$ cat config.mk
export PLATFORM = ihp-sg13g2
export DESIGN_NAME = rf_write_scheduler
export DESIGN_NICKNAME = d
export VERILOG_FILES = /design/src/rtl/rf_ctrl_pkg.sv /design/src/rtl/rr_arbiter.sv /design/src/rtl/rf_write_scheduler.sv
export SDC_FILE = /design/constraint.sdc
export NUM_CORES = 1
export LEC_CHECK = 0
export CAP_MARGIN = 20
export CORE_UTILIZATION = 30
export CTS_BUF_LIST = sg13g2_buf_8 sg13g2_buf_16
export DETAILED_ROUTE_END_ITERATION = 7
export DONT_BUFFER_PORTS = 1
export GPL_ROUTABILITY_DRIVEN = 0
export HOLD_SLACK_MARGIN = 0.08
export PLACE_DENSITY = 0.44
export SLEW_MARGIN = 15
export SYNTH_ARGS = -nofsm -noshare
export SYNTH_HDL_FRONTEND = slang
export SYNTH_SLANG_ARGS = --single-unit
$ cat constraint.sdc
create_clock -name clk -period 1.2 [get_ports clk]
set_input_delay 0.12 -clock clk [delete_from_list [all_inputs] [get_ports clk]]
set_output_delay 0.12 -clock clk [all_outputs]
set_load 0.05 [all_outputs]
$ cat src/rtl/rf_ctrl_pkg.sv
// Package: rf_ctrl_pkg
//  Shared register-file write-path defaults and types.
//  D_WIDTH / NUM_REG / SEL_WIDTH : default data width, register count, address width
//  reg_addr_t / reg_data_t       : register address and data words
//  rf_wr_t                       : one staged register-file write {addr, data}
package rf_ctrl_pkg;
   localparam int D_WIDTH   = 34;
   localparam int NUM_REG   = 8;
   localparam int SEL_WIDTH = 3;

   typedef logic [SEL_WIDTH-1:0] reg_addr_t;
   typedef logic [D_WIDTH-1:0]   reg_data_t;

   typedef struct packed {
      reg_addr_t addr;
      reg_data_t data;
   } rf_wr_t;
endpackage

$ cat src/rtl/rr_arbiter.sv
// Module: rr_arbiter
//  Round-robin arbiter. The scan starts at the pointer and moves upward,
//  wrapping modulo N. The first active request wins. After a grant, the
//  pointer moves to the slot just past the winner. With no grant, it holds.
// Ports
//  clk   in  1  clock, rising edge
//  rst_n in  1  asynchronous active-low reset (pointer -> 0)
//  req   in  N  request vector
//  gnt   out N  one-hot grant (combinational), all-zero when no request
module rr_arbiter #(
   parameter int N = 3
) (
   input  logic         clk,
   input  logic         rst_n,
   input  logic [N-1:0] req,
   output logic [N-1:0] gnt
);
   localparam int PW = (N > 1) ? $clog2(N) : 1;

   logic [PW-1:0] ptr;
   logic [PW-1:0] gnt_idx;
   logic          any;

   always_comb begin
      gnt     = '0;
      gnt_idx = '0;
      any     = 1'b0;
      for (int i = 0; i < N; i++) begin
         if (!any && req[(int'(ptr) + i) % N]) begin
            any                     = 1'b1;
            gnt[(int'(ptr) + i) % N] = 1'b1;
            gnt_idx                 = PW'((int'(ptr) + i) % N);
         end
      end
   end

   always_ff @(posedge clk or negedge rst_n) begin
      if (!rst_n)
         ptr <= '0;
      else if (any)
         ptr <= (int'(gnt_idx) == N - 1) ? '0 : gnt_idx + 1'b1;
   end
endmodule

$ cat src/rtl/rf_write_scheduler.sv
// Module: rf_write_scheduler
//  Shares the single register-file write port among NUM_REQ producers by
//  round-robin arbitration. The granted write is staged for one cycle and
//  then driven onto the register_file wen/wa/wd inputs. A per-register busy
//  scoreboard is set at issue and cleared when the write commits.
// Ports
//  clk, rst_n_i             clock / async active-low reset
//  req_valid_i/addr_i/data_i  per-requester write requests (k at [k*W +: W])
//  req_ready_o              one-hot grant; transfer on valid & ready
//  rsv_valid_i/rsv_addr_i   issue-stage destination reservation
//  busy_o                   scoreboard, bit r set while r awaits its write
//  rf_wen_o/rf_wa_o/rf_wd_o registered write port to register_file
//  wr_unrsv_o               pulse: a committed write hit a non-busy register
// Optional (macro RF_WR_BYPASS_EN)
//  byp_ra_i  in  3 read addresses; byp_hit_o out per-reader hit on the
//  committing write; byp_data_o out the committing write data.
module rf_write_scheduler
   import rf_ctrl_pkg::*;
#(
   parameter int D_WIDTH   = rf_ctrl_pkg::D_WIDTH,
   parameter int NUM_REG   = rf_ctrl_pkg::NUM_REG,
   parameter int SEL_WIDTH = rf_ctrl_pkg::SEL_WIDTH,
   parameter int NUM_REQ   = 3
) (
   input  logic                         clk,
   input  logic                         rst_n_i,
   input  logic [NUM_REQ-1:0]           req_valid_i,
   input  logic [NUM_REQ*SEL_WIDTH-1:0] req_addr_i,
   input  logic [NUM_REQ*D_WIDTH-1:0]   req_data_i,
   output logic [NUM_REQ-1:0]           req_ready_o,
   input  logic                         rsv_valid_i,
   input  logic [SEL_WIDTH-1:0]         rsv_addr_i,
   output logic [NUM_REG-1:0]           busy_o,
   output logic                         rf_wen_o,
   output logic [SEL_WIDTH-1:0]         rf_wa_o,
   output logic [D_WIDTH-1:0]           rf_wd_o,
   output logic                         wr_unrsv_o
`ifdef RF_WR_BYPASS_EN
   ,
   input  logic [3*SEL_WIDTH-1:0]       byp_ra_i,
   output logic [2:0]                   byp_hit_o,
   output logic [D_WIDTH-1:0]           byp_data_o
`endif
);
   logic [NUM_REQ-1:0]   gnt;
   logic [SEL_WIDTH-1:0] sel_addr;
   logic [D_WIDTH-1:0]   sel_data;

   rr_arbiter #(.N(NUM_REQ)) u_arb (
      .clk   (clk),
      .rst_n (rst_n_i),
      .req   (req_valid_i),
      .gnt   (gnt)
   );

   assign req_ready_o = gnt;

   // Grant is one-hot, so an OR-reduction acts as the mux.
   always_comb begin
      sel_addr = '0;
      sel_data = '0;
      for (int k = 0; k < NUM_REQ; k++) begin
         if (gnt[k]) begin
            sel_addr = sel_addr | req_addr_i[k*SEL_WIDTH +: SEL_WIDTH];
            sel_data = sel_data | req_data_i[k*D_WIDTH +: D_WIDTH];
         end
      end
   end

   // Write stage: wa/wd hold when idle and only wen drops.
   always_ff @(posedge clk or negedge rst_n_i) begin
      if (!rst_n_i) begin
         rf_wen_o <= 1'b0;
         rf_wa_o  <= '0;
         rf_wd_o  <= '0;
      end else begin
         rf_wen_o <= |gnt;
         if (|gnt) begin
            rf_wa_o <= sel_addr;
            rf_wd_o <= sel_data;
         end
      end
   end

   // Scoreboard. A set takes priority over a clear, so a reservation made in
   // the same cycle as an older write to that register still stands.
   always_ff @(posedge clk or negedge rst_n_i) begin
      if (!rst_n_i) begin
         busy_o     <= '0;
         wr_unrsv_o <= 1'b0;
      end else begin
         wr_unrsv_o <= rf_wen_o && !busy_o[rf_wa_o];
         for (int r = 0; r < NUM_REG; r++) begin
            if (rsv_valid_i && int'(rsv_addr_i) == r)
               busy_o[r] <= 1'b1;
            else if (rf_wen_o && int'(rf_wa_o) == r)
               busy_o[r] <= 1'b0;
         end
      end
   end

`ifdef RF_WR_BYPASS_EN
   // Forward the value that commits this cycle to same-cycle readers.
   always_comb begin
      for (int j = 0; j < 3; j++)
         byp_hit_o[j] = rf_wen_o && (rf_wa_o == byp_ra_i[j*SEL_WIDTH +: SEL_WIDTH]);
   end
   assign byp_data_o = rf_wd_o;
`else
   // No bypass: readers wait one cycle after busy clears.
`endif
endmodule

==> results of run 1 <==
==> cell usage after synthesis (all sizes together) (3+ instances only) <==
cell type  instances
a21o               3
a21oi             37
a221oi             3
a22oi             37
buf               24
dfrbpq            49
inv                5
mux2               4
nand2              7
nand2b             7
nor2b             40
o21ai             53
or2                3
==> worst max-delay path by stage <==
stage / startpoint / endpoint / cells past startpoint
after CTS: u_arb.ptr[1] / req_ready_o[1] / 5
after global routing: u_arb.ptr[1] / req_ready_o[0] / 4
after global placement: u_arb.ptr[1] / rf_wd_o[32] / 6
after detailed placement: u_arb.ptr[1] / rf_wd_o[27] / 6
final: u_arb.ptr[1] / req_ready_o[0] / 4
after floorplan: rf_wa_o[0] / wr_unrsv_o / 4
==> worst reg2reg max path, stage delays in order (launching register included) <==
cell,delay (ns)
sg13g2_dfrbpq_2,0.20
sg13g2_nor2b_1,0.09
sg13g2_buf_1,0.09
sg13g2_a221oi_1,0.19
sg13g2_buf_4,0.17
sg13g2_buf_2,0.14
sg13g2_o21ai_1,0.10
==> power by group through the flow <==
stage | Combinational [mW] | Sequential (mW) | Clock, mW
after floorplan | 0.504 | 3.25 | 0
after global placement | 0.924 | 3.07 | 0
after detailed placement | 0.931 | 3.06 | 0
after CTS | 1.08 | 3.05 | 1.06
after global routing | 1.19 | 3.07 | 1.11
final | 1.09 | 3.04 | 1.02
==> cell type report <==
cell class / count / share of cell area
sequential: 49 / 0.3970
multi-input combinational: 199 / 0.3223
timing repair buffer: 103 / 0.2348
clock buffer: 9 / 0.03508
clock inverter: 7 / 0.006297
inverter: 5 / 0.004498
==> per-stage QoR <==
stage          setup slack [ns]  instance area, um2  total power [mW]  hold slack [ns]  setup TNS, ns
6_report                0.07865                6051             5.154          0.08897              0
2_1_floorplan            0.1554                4643             3.755           0.2170              0
5_1_grt               -0.003923                6051             5.371          0.08049      -0.005374
3_5_place_dp            0.02977                4770             3.994           0.2549              0
4_1_cts                 0.02020                5944             5.179          0.08063              0
3_3_place_gp            0.07121                4770             3.990           0.2520              0
==> kinds of logic (layout without fill, tap and decap cells) <==
logic type	Yosys count	count (layout)
buffers and inverters	29	124
AND/OR/NAND/NOR	61	61
AO/OA/AOI/OAI	133	133
multiplexers	5	5
flip-flops	49	49
==> layer usage <==
| metal | track usage | share of wire | up-vias |
|---|---|---|---|
| Metal1 | - | - | 1226 |
| Metal2 | 0.1821 | 0.55 | 1155 |
| Metal3 | 0.1103 | 0.43 | 47 |
| Metal4 | 0.003553 | 0.021 | 0 |
| Metal5 | 0 | 0 | - |
==> placed cells by master (no fill, tap or decap), drive strengths merged <==
cell type    count
a21o             3
a21oi           37
a221oi           3
a22oi           37
and2             1
buf             54
dfrbpq          49
dlygate4sd3     58
inv             12
mux2             4
mux4             1
nand2            7
nand2b           7
nand4            1
nor2             2
nor2b           40
o21ai           53
or2              3
==> repair_timing <==
| action | 4_1_cts | 5_1_grt |
|---|---|---|
| resized for setup | 4 | 8 |
| hold buffers | 55 | 3 |
| endpoints found under the hold margin | 41 | 3 |
| endpoints found under the setup margin | 2 | 26 |
| setup buffers | 1 | 0 |
| pin swaps | 1 | 2 |
==> flip-flops by register name (all words and copies together) (netlist names) <==
signal / count
rf_wa_o: 3
wr_unrsv_o: 1
busy_o: 8
rf_wd_o: 34
rf_wen_o: 1
u_arb.ptr: 2
==> results.sh, run 1 <==
export IMPL_outcome="completed"
export IMPL_overall_die_area_mm2=0.02541
export IMPL_grt_start_max_net_pins=80
export IMPL_cts_buffers=9
export IMPL_yosys_area_share_simple=0.1161
export IMPL_globalRouteTotalUtil=0.07172
export IMPL_cts_htree_levels=3
export IMPL_critical_path_required_ns=1.08
export IMPL_number_of_cell_instances_on_the_worst_register_to_register_path=6
export IMPL_ys_ff_latch=49
export IMPL_fmax_mhz=891.8
export IMPL_rsz0062_at_grt="yes"
export IMPL_synth_sequential_area_ratio=0.5172
export IMPL_cap_violations=0
export IMPL_worst_path_max_delay_cell="sg13g2_a221oi_1"
export IMPL_timing_final_hold_violations=0
export IMPL_power_switching_mw=1.500
export IMPL_final_period_utilization=0.9345
export IMPL_crit_path_cell_trace="nor2b_1, a221oi_1, buf_2, buf_8"
export IMPL_dr_wl_metal4_um=293
export IMPL_num_tap_cells=0
export IMPL_detailedPlacementHpwl_um=9675
export IMPL_detailroute_via_count=2428
export IMPL_timing_critical_path_slowest_cell_delay_ns=0.22
export IMPL_cts_tree="done"
export IMPL_slew_limit_headroom=0.8945
export IMPL_worst_setup_path_type="reg2out"
export IMPL_mappedNetlistNets=397
export IMPL_clock_latency_ns=0.18
export IMPL_synth_compound_area_share=0.2800
export IMPL_switching_share=0.2910
export IMPL_portBuffers=0
export IMPL_fin_cells=372
export IMPL_grt_antenna_before_repair=0
export IMPL_clock_root_buffer="sg13g2_buf_8"
export IMPL_dr_first_iter_drc_count=111
export IMPL_period_minus_slack_ns=1.121
export IMPL_synth_area_per_cell_um2=16.76
export IMPL_clkSlewWorstSetupHoldPaths_ns=0.03
export IMPL_r2r_start="u_arb.ptr[1]"
export IMPL_wl_metal2_um=7618
export IMPL_path_delay_family="buffers and inverters"
export IMPL_finalMaxSlewViolations=0
export IMPL_power_internal_mw=3.654
export IMPL_clock_skew_final_ns=0.004510
export IMPL_tightest_slew_ns=0.2645
export IMPL_critical_path_startpoint_type="flip-flop"
export IMPL_combinationalPowerShare=0.212
export IMPL_pwr_share_clk=0.197
export IMPL_synth_flop_cell="sg13g2_dfrbpq_1"
export IMPL_clock_net_sink_count=49
export IMPL_detailedRoute_firstPassIterationCount=4
export IMPL_synth_xor_area_frac=0
export IMPL_finalNetCount=487
export IMPL_seq_area_mm2=0.002402
export IMPL_power_per_cell_area_mw_per_mm2=851.8
export IMPL_worst_r2r_endpoint="rf_wd_o[25]"
export IMPL_post_route_cells_drive_above_1_share=0.07796
export IMPL_total_detailed_routing_wirelength_um=13890
export IMPL_grt_pass1_vias=2439
export IMPL_pins_over_their_fanout_limit=0
export IMPL_wl_per_cell_um=37.34
export IMPL_multiInputGateArea_mm2=0.001950
export IMPL_cp_num_buf_inv=2
export IMPL_floorplan_initialDensity=0.3100
export IMPL_hold_depth=2
export IMPL_synth_comb_area_leader="compound AO/OA/AOI/OAI gates"
export IMPL_remaining_routing_drc_violations=0
export IMPL_die_width_um=159.4
export IMPL_yosys_cell_types_count=20
export IMPL_critical_path_arrival_ns=1.00
export IMPL_holdCritStartpoint="req_valid_i[2]"
export IMPL_worstPathMaxFanout=8
export IMPL_fp_dieH_um=159.4
export IMPL_synthMuxAreaShare=0.02384
export IMPL_synthesis_instances=277
export IMPL_max_clock_path_buffers=2
export IMPL_metal3_layer_wire_length_in_the_routed_design_um=5979
export IMPL_wire_length_of_the_first_global_routing_pass_um=19780
export IMPL_synth_warnings=1
export IMPL_fin_util=0.4039
export IMPL_crit_path_end_kind="primary output"
export IMPL_vdd_ir_drop_max_mv=8.177
export IMPL_type_of_the_worst_min_delay_path="in2reg"
export IMPL_yosys_area_top_type="sg13g2_dfrbpq_1"
export IMPL_p_leak_nw=602.8
export IMPL_vias_per_cell=6.527
export IMPL_netlist_top_cells_area="sg13g2_dfrbpq_1 (52%), sg13g2_o21ai_1 (10%), sg13g2_a22oi_1 (8.6%)"
export IMPL_yosysTopAreaCellShare=0.5172
export IMPL_overflow_left_after_global_routing=0
export IMPL_min_delay_worst_endpoint="rf_wd_o[8]"
export IMPL_report_final_setup_viol=0
export IMPL_ios=170
export IMPL_numPlacedInstances=293
export IMPL_count_of_inserted_antenna_diode_cells=0
export IMPL_floorplan_core_area_mm2=0.01498
export IMPL_detail_route_antenna_nets=0
export IMPL_p_r_area_growth_vs_syn_pct=30.32
export IMPL_reg2reg_slack_ns=0.08
export IMPL_part_of_the_total_power_dissipated_in_sequential_elements=0.590
export IMPL_n_fill_cell=920
export IMPL_core_rowCount=32
export IMPL_mappedNetlistArea_mm2=0.004643
No activity file was read; power rests on OpenSTA's default activity.
==> run 2, diff against run 1 <==
- CORE_UTILIZATION: 30 -> 62
- PLACE_DENSITY: 0.44 -> 0.8
==> run 2 against run 1 <==
Non-clock buffer count down 43. Final cell count down 12%. Via count down 4.7%. Register-to-register slack about the same. Sequential power up 3%. Wire length down 13%. Critical path type is now reg2reg. Clock power down 4%. Design area down 11%. Critical endpoint is now rf_wd_o[13]. Critical path depth up 3. Clock skew down 0.0016 ns. Sequential share of layout area up 5.1 points. Hold slack worse by 0.038 ns.
==> results.sh, run 2 (synthesis gave the netlist of run 1 again) <==
export IMPL_detailroute_via_count=2313
export IMPL_fmax_mhz=883.5
export IMPL_finalNetCount=444
export IMPL_critical_path_arrival_ns=1.18
export IMPL_largest_register="rf_wd_o"
export IMPL_detailedPlacementHpwl_um=8881
export IMPL_floorplan_core_area_mm2=0.007145
export IMPL_die_width_um=121.5
export IMPL_slew_limit_headroom=0.8924
export IMPL_overall_die_area_mm2=0.01477
export IMPL_commonest_non_fill_non_tap_cell_in_the_layout="sg13g2_o21ai_1"
export IMPL_vias_per_cell=7.030
export IMPL_timing_final_hold_violations=0
export IMPL_worstPathMaxFanout=8
export IMPL_worst_path_max_delay_cell="sg13g2_dfrbpq_2"
export IMPL_crit_path_end_kind="flip-flop"
export IMPL_totalNegativeSetupSlack_ns=0
export IMPL_grt_antenna_before_repair=0
export IMPL_overflow_left_after_global_routing=0
export IMPL_largest_registers="rf_wd_o x34, busy_o x8, rf_wa_o x3"
export IMPL_grt_pass1_vias=2277
export IMPL_timing_critical_path_slowest_cell_delay_ns=0.20
export IMPL_fp_dieH_um=121.5
export IMPL_critical_path_required_ns=1.24
export IMPL_globalRouteTotalUtil=0.1089
export IMPL_p_r_area_growth_vs_syn_pct=15.47
export IMPL_clock_latency_ns=0.17
export IMPL_max_clock_path_buffers=2
export IMPL_finalMaxSlewViolations=0
export IMPL_ios=170
export IMPL_reg2reg_slack_ns=0.07
export IMPL_power_per_cell_area_mw_per_mm2=931.0
export IMPL_cts_htree_levels=3
export IMPL_p_leak_nw=153.3
export IMPL_largest_register_ff_count=34
export IMPL_vdd_ir_drop_max_mv=5.998
export IMPL_wire_length_of_the_first_global_routing_pass_um=17300
export IMPL_clock_skew_final_ns=0.002901
export IMPL_worst_r2r_endpoint="rf_wd_o[13]"
export IMPL_r2r_start="u_arb.ptr[1]"
export IMPL_final_critical_path_setup_slack_ns=0.06808
export IMPL_core_rowCount=22
export IMPL_crit_path_cell_trace="a21o_1, a221oi_1, buf_4, buf_8, buf_2, a22oi_1, o21ai_1"
export IMPL_cts_buffers=9
export IMPL_pins_over_their_fanout_limit=0
export IMPL_fin_cells=329
export IMPL_num_tap_cells=0
export IMPL_report_final_setup_viol=0
export IMPL_cts_tree="done"
export IMPL_critical_path_startpoint_type="flip-flop"
export IMPL_n_fill_cell=303
export IMPL_count_of_inserted_antenna_diode_cells=0
export IMPL_tightest_slew_ns=0.2699
export IMPL_pre_cts_ws_ns=0.03431
export IMPL_clock_net_sink_count=49
export IMPL_worst_setup_path_type="reg2reg"
export IMPL_number_of_cell_instances_on_the_worst_register_to_register_path=7
export IMPL_detailedRoute_firstPassIterationCount=4
export IMPL_detail_route_antenna_nets=0
export IMPL_wl_per_cell_um=36.70
export IMPL_dr_first_iter_drc_count=144
export IMPL_final_period_utilization=0.9433
export IMPL_remaining_routing_drc_violations=0
export IMPL_numPlacedInstances=288
export IMPL_floorplan_initialDensity=0.6498
export IMPL_type_of_the_worst_min_delay_path="in2async"
export IMPL_outcome="completed"
export IMPL_portBuffers=0
export IMPL_post_route_cells_drive_above_1_share=0.07599
export IMPL_mostFrequentLayoutCells="sg13g2_o21ai_1 (53), sg13g2_dfrbpq_1 (48), sg13g2_nor2b_1 (40)"
export IMPL_total_detailed_routing_wirelength_um=12080
export IMPL_period_minus_slack_ns=1.132
export IMPL_clock_root_buffer="sg13g2_buf_8"
export IMPL_cap_violations=0
export IMPL_grt_start_max_net_pins=80
export IMPL_clkSlewWorstSetupHoldPaths_ns=0.03
-- run 2: changes by cell type in the layout (fill, tap and decap cells not counted), sizes merged --
cell / change
dlygate4sd3: -36
buf: -7
-- run 2: worst max path at each step --
stage,start,to,slack [ns],cells past startpoint
after global routing,u_arb.ptr[1],rf_wd_o[9],-0.02,7
after CTS,u_arb.ptr[1],rf_wd_o[33],0.01,7
after floorplan,rf_wa_o[0],wr_unrsv_o,0.16,4
after global placement,u_arb.ptr[0],rf_wd_o[26],0.10,7
after detailed placement,u_arb.ptr[1],rf_wd_o[4],0.03,6
final,u_arb.ptr[1],rf_wd_o[13],0.07,7
-- run 2: stage by stage --
step / total power [mW] / area, um2 / util / hold slack (ns)
6_report: 4.992 / 5362 / 0.7504 / 0.05057
5_1_grt: 5.163 / 5362 / 0.7504 / 0.06523
4_1_cts: 4.967 / 5282 / 0.7392 / 0.05763
3_5_place_dp: 3.948 / 4705 / 0.6585 / 0.2401
3_3_place_gp: 3.921 / 4705 / 0.6585 / 0.2376
2_1_floorplan: 3.755 / 4643 / - / 0.2170
-- run 2: routing by layer --
metal   GRT usage  vias to the layer above  routed length (um)
Metal1          -                     1142                   -
Metal2     0.2934                     1084                6695
Metal3     0.1587                       85                4977
Metal4          0                        2                 357
Metal5          0                        -                  44
-- run 2: power by group --
part	internal [mW]	switching, mW	total (mW)
clock network	0.569	0.415	0.984
registers	2.61	0.512	3.13
logic	0.380	0.502	0.882
-- run 2: timing repair --
| item | in CTS | in global routing |
|---|---|---|
| hold endpoints to repair | 51 | 8 |
| gates resized for setup | 0 | 6 |
| endpoints found under the setup margin | 0 | 25 |
| hold buffers | 20 | 2 |
| setup buffers | 0 | 3 |
-- run 2: final cells by class --
type | count | area (um2) | area share
Clock buffer | 9 | 212.3 | 0.03959
Clock inverter | 7 | 38.10 | 0.007107
Inverter | 5 | 27.22 | 0.005076
Multi-Input combinational cell | 199 | 1950 | 0.3638
Sequential cell | 49 | 2402 | 0.4481
Timing Repair Buffer | 60 | 731.2 | 0.1364
-- run 2: critical path: cells and delay by family (launching register included) --
| family | cells | cell delay (ns) |
|---|---|---|
| AO/OA/AOI/OAI | 4 | 0.46 |
| buffers and inverters | 3 | 0.36 |
| flip-flops | 1 | 0.20 |
==> run 3, diff against run 2 <==
- SYNTH_HIERARCHICAL: not set -> 1
==> run 3 against run 2 <==
Clock power barely moved. Clock skew fell by 0.00093 ns. Largest power group unchanged. Flip-flop and latch count unchanged. Highest routed layer is now Metal4. The flow now finishes with violations (max-fanout violations, negative setup slack).
==> results.sh, run 3 <==
export IMPL_outcome="finished, violations left"
export IMPL_violations="max-fanout violations, negative setup slack"
export IMPL_dr_wl_metal4_um=348
export IMPL_clock_skew_final_ns=0.001968
export IMPL_detailedRoute_firstPassIterationCount=6
export IMPL_number_of_cell_instances_on_the_worst_register_to_register_path=9
export IMPL_rsz0062_at_grt="yes"
export IMPL_commonest_non_fill_non_tap_cell_in_the_layout="sg13g2_dfrbpq_1"
export IMPL_critical_path_startpoint_type="flip-flop"
export IMPL_clock_net_sink_count=49
export IMPL_totalNegativeSetupSlack_ns=-0.004170
export IMPL_cap_violations=0
export IMPL_clock_root_buffer="sg13g2_buf_8"
export IMPL_final_cell_area_mm2=0.005955
export IMPL_pins_over_their_fanout_limit=2
export IMPL_finalMaxSlewViolations=0
export IMPL_ios=170
export IMPL_tightest_slew_ns=0.3553
export IMPL_yosys_area_share_simple=0.1926
export IMPL_cts_tree="done"
export IMPL_mappedNetlistNets=404
export IMPL_power_per_cell_area_mw_per_mm2=1391
export IMPL_globalRouteTotalUtil=0.09707
export IMPL_core_rowCount=23
export IMPL_period_minus_slack_ns=1.204
export IMPL_reg2reg_slack_ns=-0.004
export IMPL_worst_setup_path_type="reg2reg"
export IMPL_floorplan_initialDensity=0.6345
export IMPL_detail_route_antenna_nets=0
export IMPL_final_period_utilization=1.003
export IMPL_holdCritStartpoint="req_valid_i[0]"
export IMPL_path_delay_family="compound AO/OA/AOI/OAI gates"
export IMPL_finalPower_mw=8.284
export IMPL_yosys_area_top_type="sg13g2_dfrbpq_1"
export IMPL_wl_per_cell_um=33.01
export IMPL_overflow_left_after_global_routing=0
export IMPL_cp_num_buf_inv=4
export IMPL_fin_cells=346
export IMPL_yosys_top_cells_count="sg13g2_dfrbpq_1 (49), sg13g2_a21oi_1 (43), sg13g2_and2_1 (39), sg13g2_a221oi_1 (38), sg13g2_o21ai_1 (21)"
export IMPL_crit_path_cell_trace="nand2_2, or2_1, and3_2, buf_8, buf_16, buf_16, buf_1, a221oi_1, a21oi_2"
export IMPL_num_tap_cells=0
export IMPL_pwr_share_clk=0.119
export IMPL_p_r_area_growth_vs_syn_pct=22.23
export IMPL_synthesis_instances=284
export IMPL_synth_xor_area_frac=0
export IMPL_fp_dieH_um=123.6
export IMPL_largest_register="rf_wd_o"
export IMPL_overall_die_area_mm2=0.01529
export IMPL_synth_compound_area_share=0.2372
export IMPL_pre_cts_ws_ns=-0.06450
export IMPL_numPlacedInstances=316
export IMPL_portBuffers=0
export IMPL_combinationalPowerShare=0.295
export IMPL_clock_latency_ns=0.17
export IMPL_final_critical_path_setup_slack_ns=-0.004170
export IMPL_post_route_cells_drive_above_1_share=0.2630
export IMPL_report_final_setup_viol=1
export IMPL_grt_antenna_before_repair=0
export IMPL_metal2_usage=0.2463
export IMPL_p_leak_nw=160.9
export IMPL_clkSlewWorstSetupHoldPaths_ns=0.03
export IMPL_detailroute_via_count=2349
export IMPL_part_of_the_total_power_dissipated_in_sequential_elements=0.586
export IMPL_power_internal_mw=5.100
export IMPL_cts_htree_levels=3
export IMPL_min_delay_worst_endpoint="u_arb/ptr[1]"
export IMPL_synth_comb_area_leader="compound AO/OA/AOI/OAI gates"
export IMPL_vdd_ir_drop_max_mv=10.42
export IMPL_timing_final_hold_violations=0
export IMPL_postPlaceCellArea_mm2=0.005069
export IMPL_globalRoute_busiestLayer="Metal2"
export IMPL_dr_first_iter_drc_count=144
export IMPL_yosys_cell_types_count=24
export IMPL_yosysTopAreaCellShare=0.4927
export IMPL_remaining_routing_drc_violations=0
export IMPL_worst_r2r_endpoint="rf_wd_o[22]"
export IMPL_mostFrequentLayoutCells="sg13g2_dfrbpq_1 (47), sg13g2_and2_1 (39), sg13g2_a221oi_1 (38)"
export IMPL_floorplan_core_area_mm2=0.007679
export IMPL_vias_per_cell=6.789
export IMPL_grt_start_max_net_pins=50
export IMPL_critical_path_arrival_ns=1.25
export IMPL_finalNetCount=461
export IMPL_hold_depth=3
export IMPL_synthMuxAreaShare=0.007449
export IMPL_r2r_start="u_arb/ptr[1]"
export IMPL_detailedPlacementHpwl_um=8993
export IMPL_synth_warnings=4
export IMPL_ys_ff_latch=49
export IMPL_slew_limit_headroom=0.8583
export IMPL_cts_buffers=9
export IMPL_type_of_the_worst_min_delay_path="in2reg"
export IMPL_die_width_um=123.6
export IMPL_worst_path_max_delay_cell="sg13g2_dfrbpq_2"
export IMPL_fin_util=0.7755
export IMPL_power_switching_mw=3.184
export IMPL_total_detailed_routing_wirelength_um=11420
export IMPL_largest_register_ff_count=34
export IMPL_crit_path_frequent_cell="sg13g2_buf_16"
export IMPL_switching_share=0.3843
export IMPL_groute_layer_metal4_usage=0
export IMPL_finalHoldWorstSlack_ns=0.09101
export IMPL_timing_critical_path_slowest_cell_delay_ns=0.21
export IMPL_netlist_top_cells_area="sg13g2_dfrbpq_1 (49%), sg13g2_a221oi_1 (11%), sg13g2_a21oi_1 (8.0%)"
export IMPL_synth_sequential_area_ratio=0.4927
export IMPL_metal3_layer_wire_length_in_the_routed_design_um=5149
export IMPL_wl_metal2_um=5925
export IMPL_count_of_inserted_antenna_diode_cells=0
export IMPL_mappedNetlistArea_mm2=0.004872
export IMPL_crit_path_end_kind="flip-flop"
export IMPL_critical_path_required_ns=1.25
export IMPL_wire_length_of_the_first_global_routing_pass_um=16370
export IMPL_synth_flop_cell="sg13g2_dfrbpq_1"
export IMPL_grt_use_metal3=0.1539
export IMPL_synth_area_per_cell_um2=17.15
export IMPL_yosysMostFrequentCell="sg13g2_dfrbpq_1"
export IMPL_largest_registers="rf_wd_o x34, busy_o x8, rf_wa_o x3"
export IMPL_worstPathMaxFanout=8
export IMPL_max_clock_path_buffers=2
export IMPL_fmax_mhz=830.4
export IMPL_grt_pass1_vias=2333
[run 3: cell families after synthesis]
group	Yosys count
simple gates	102
buf+inv	27
flops	49
compound gates	104
mux	2
[run 3: how the worst max path moves through the flow]
stage / startpoint / endpoint / slack, ns / depth (start not counted)
finish: u_arb/ptr[1] / rf_wd_o[22] / -0.004 / 9
global route: u_arb/ptr[0] / rf_wd_o[22] / -0.07 / 9
CTS: u_arb/ptr[1] / rf_wd_o[24] / 0.0002 / 8
detailed placement: u_arb/ptr[0] / rf_wd_o[23] / -0.06 / 9
global placement: u_arb/ptr[1] / rf_wd_o[7] / 0.03 / 8
floorplan: u_arb/ptr[0] / rf_wa_o[0] / -0.009 / 9
[run 3: power by group through the flow]
stage          sequential (mW)  combinational [mW]  clock (mW)
5_1_grt                   4.95                2.66        1.06
2_1_floorplan             4.92                1.39           0
4_1_cts                   4.86                1.91       0.999
3_5_place_dp              4.88                1.86           0
3_3_place_gp              4.86                1.80           0
6_report                  4.86                2.45       0.982
[run 3: worst reg2reg max path, stage by stage, from the launching register on]
cell and delay [ns]:
sg13g2_dfrbpq_2 0.21, sg13g2_nand2_2 0.07, sg13g2_or2_1 0.11, sg13g2_and3_2 0.10, sg13g2_buf_8 0.09, sg13g2_buf_16 0.07, sg13g2_buf_16 0.07, sg13g2_buf_1 0.06
sg13g2_a221oi_1 0.19, sg13g2_a21oi_2 0.11
[run 3: metal layers]
layer,share of wire,up-vias
Metal1,-,1192
Metal3,0.45,77
Metal5,0,-
Metal2,0.52,1080
Metal4,0.030,0
[run 3: area by class of cell]
class,count,area (um2)
inverters,5,32.66
repair buffers,68,1056
multi-input cells,208,2212
fillers,310,1724
clock buffers,9,212.3
clock inverters,7,38.10
flip-flops and latches,49,2404
[run 3: repair_timing]
action / in CTS / in global routing
hold endpoints to repair: 46 / 39
setup buffers: 5 / 4
gates resized for setup: 4 / 69
setup endpoints to repair: 14 / 35
hold buffers: 2 / 3
pin swaps: 2 / 15
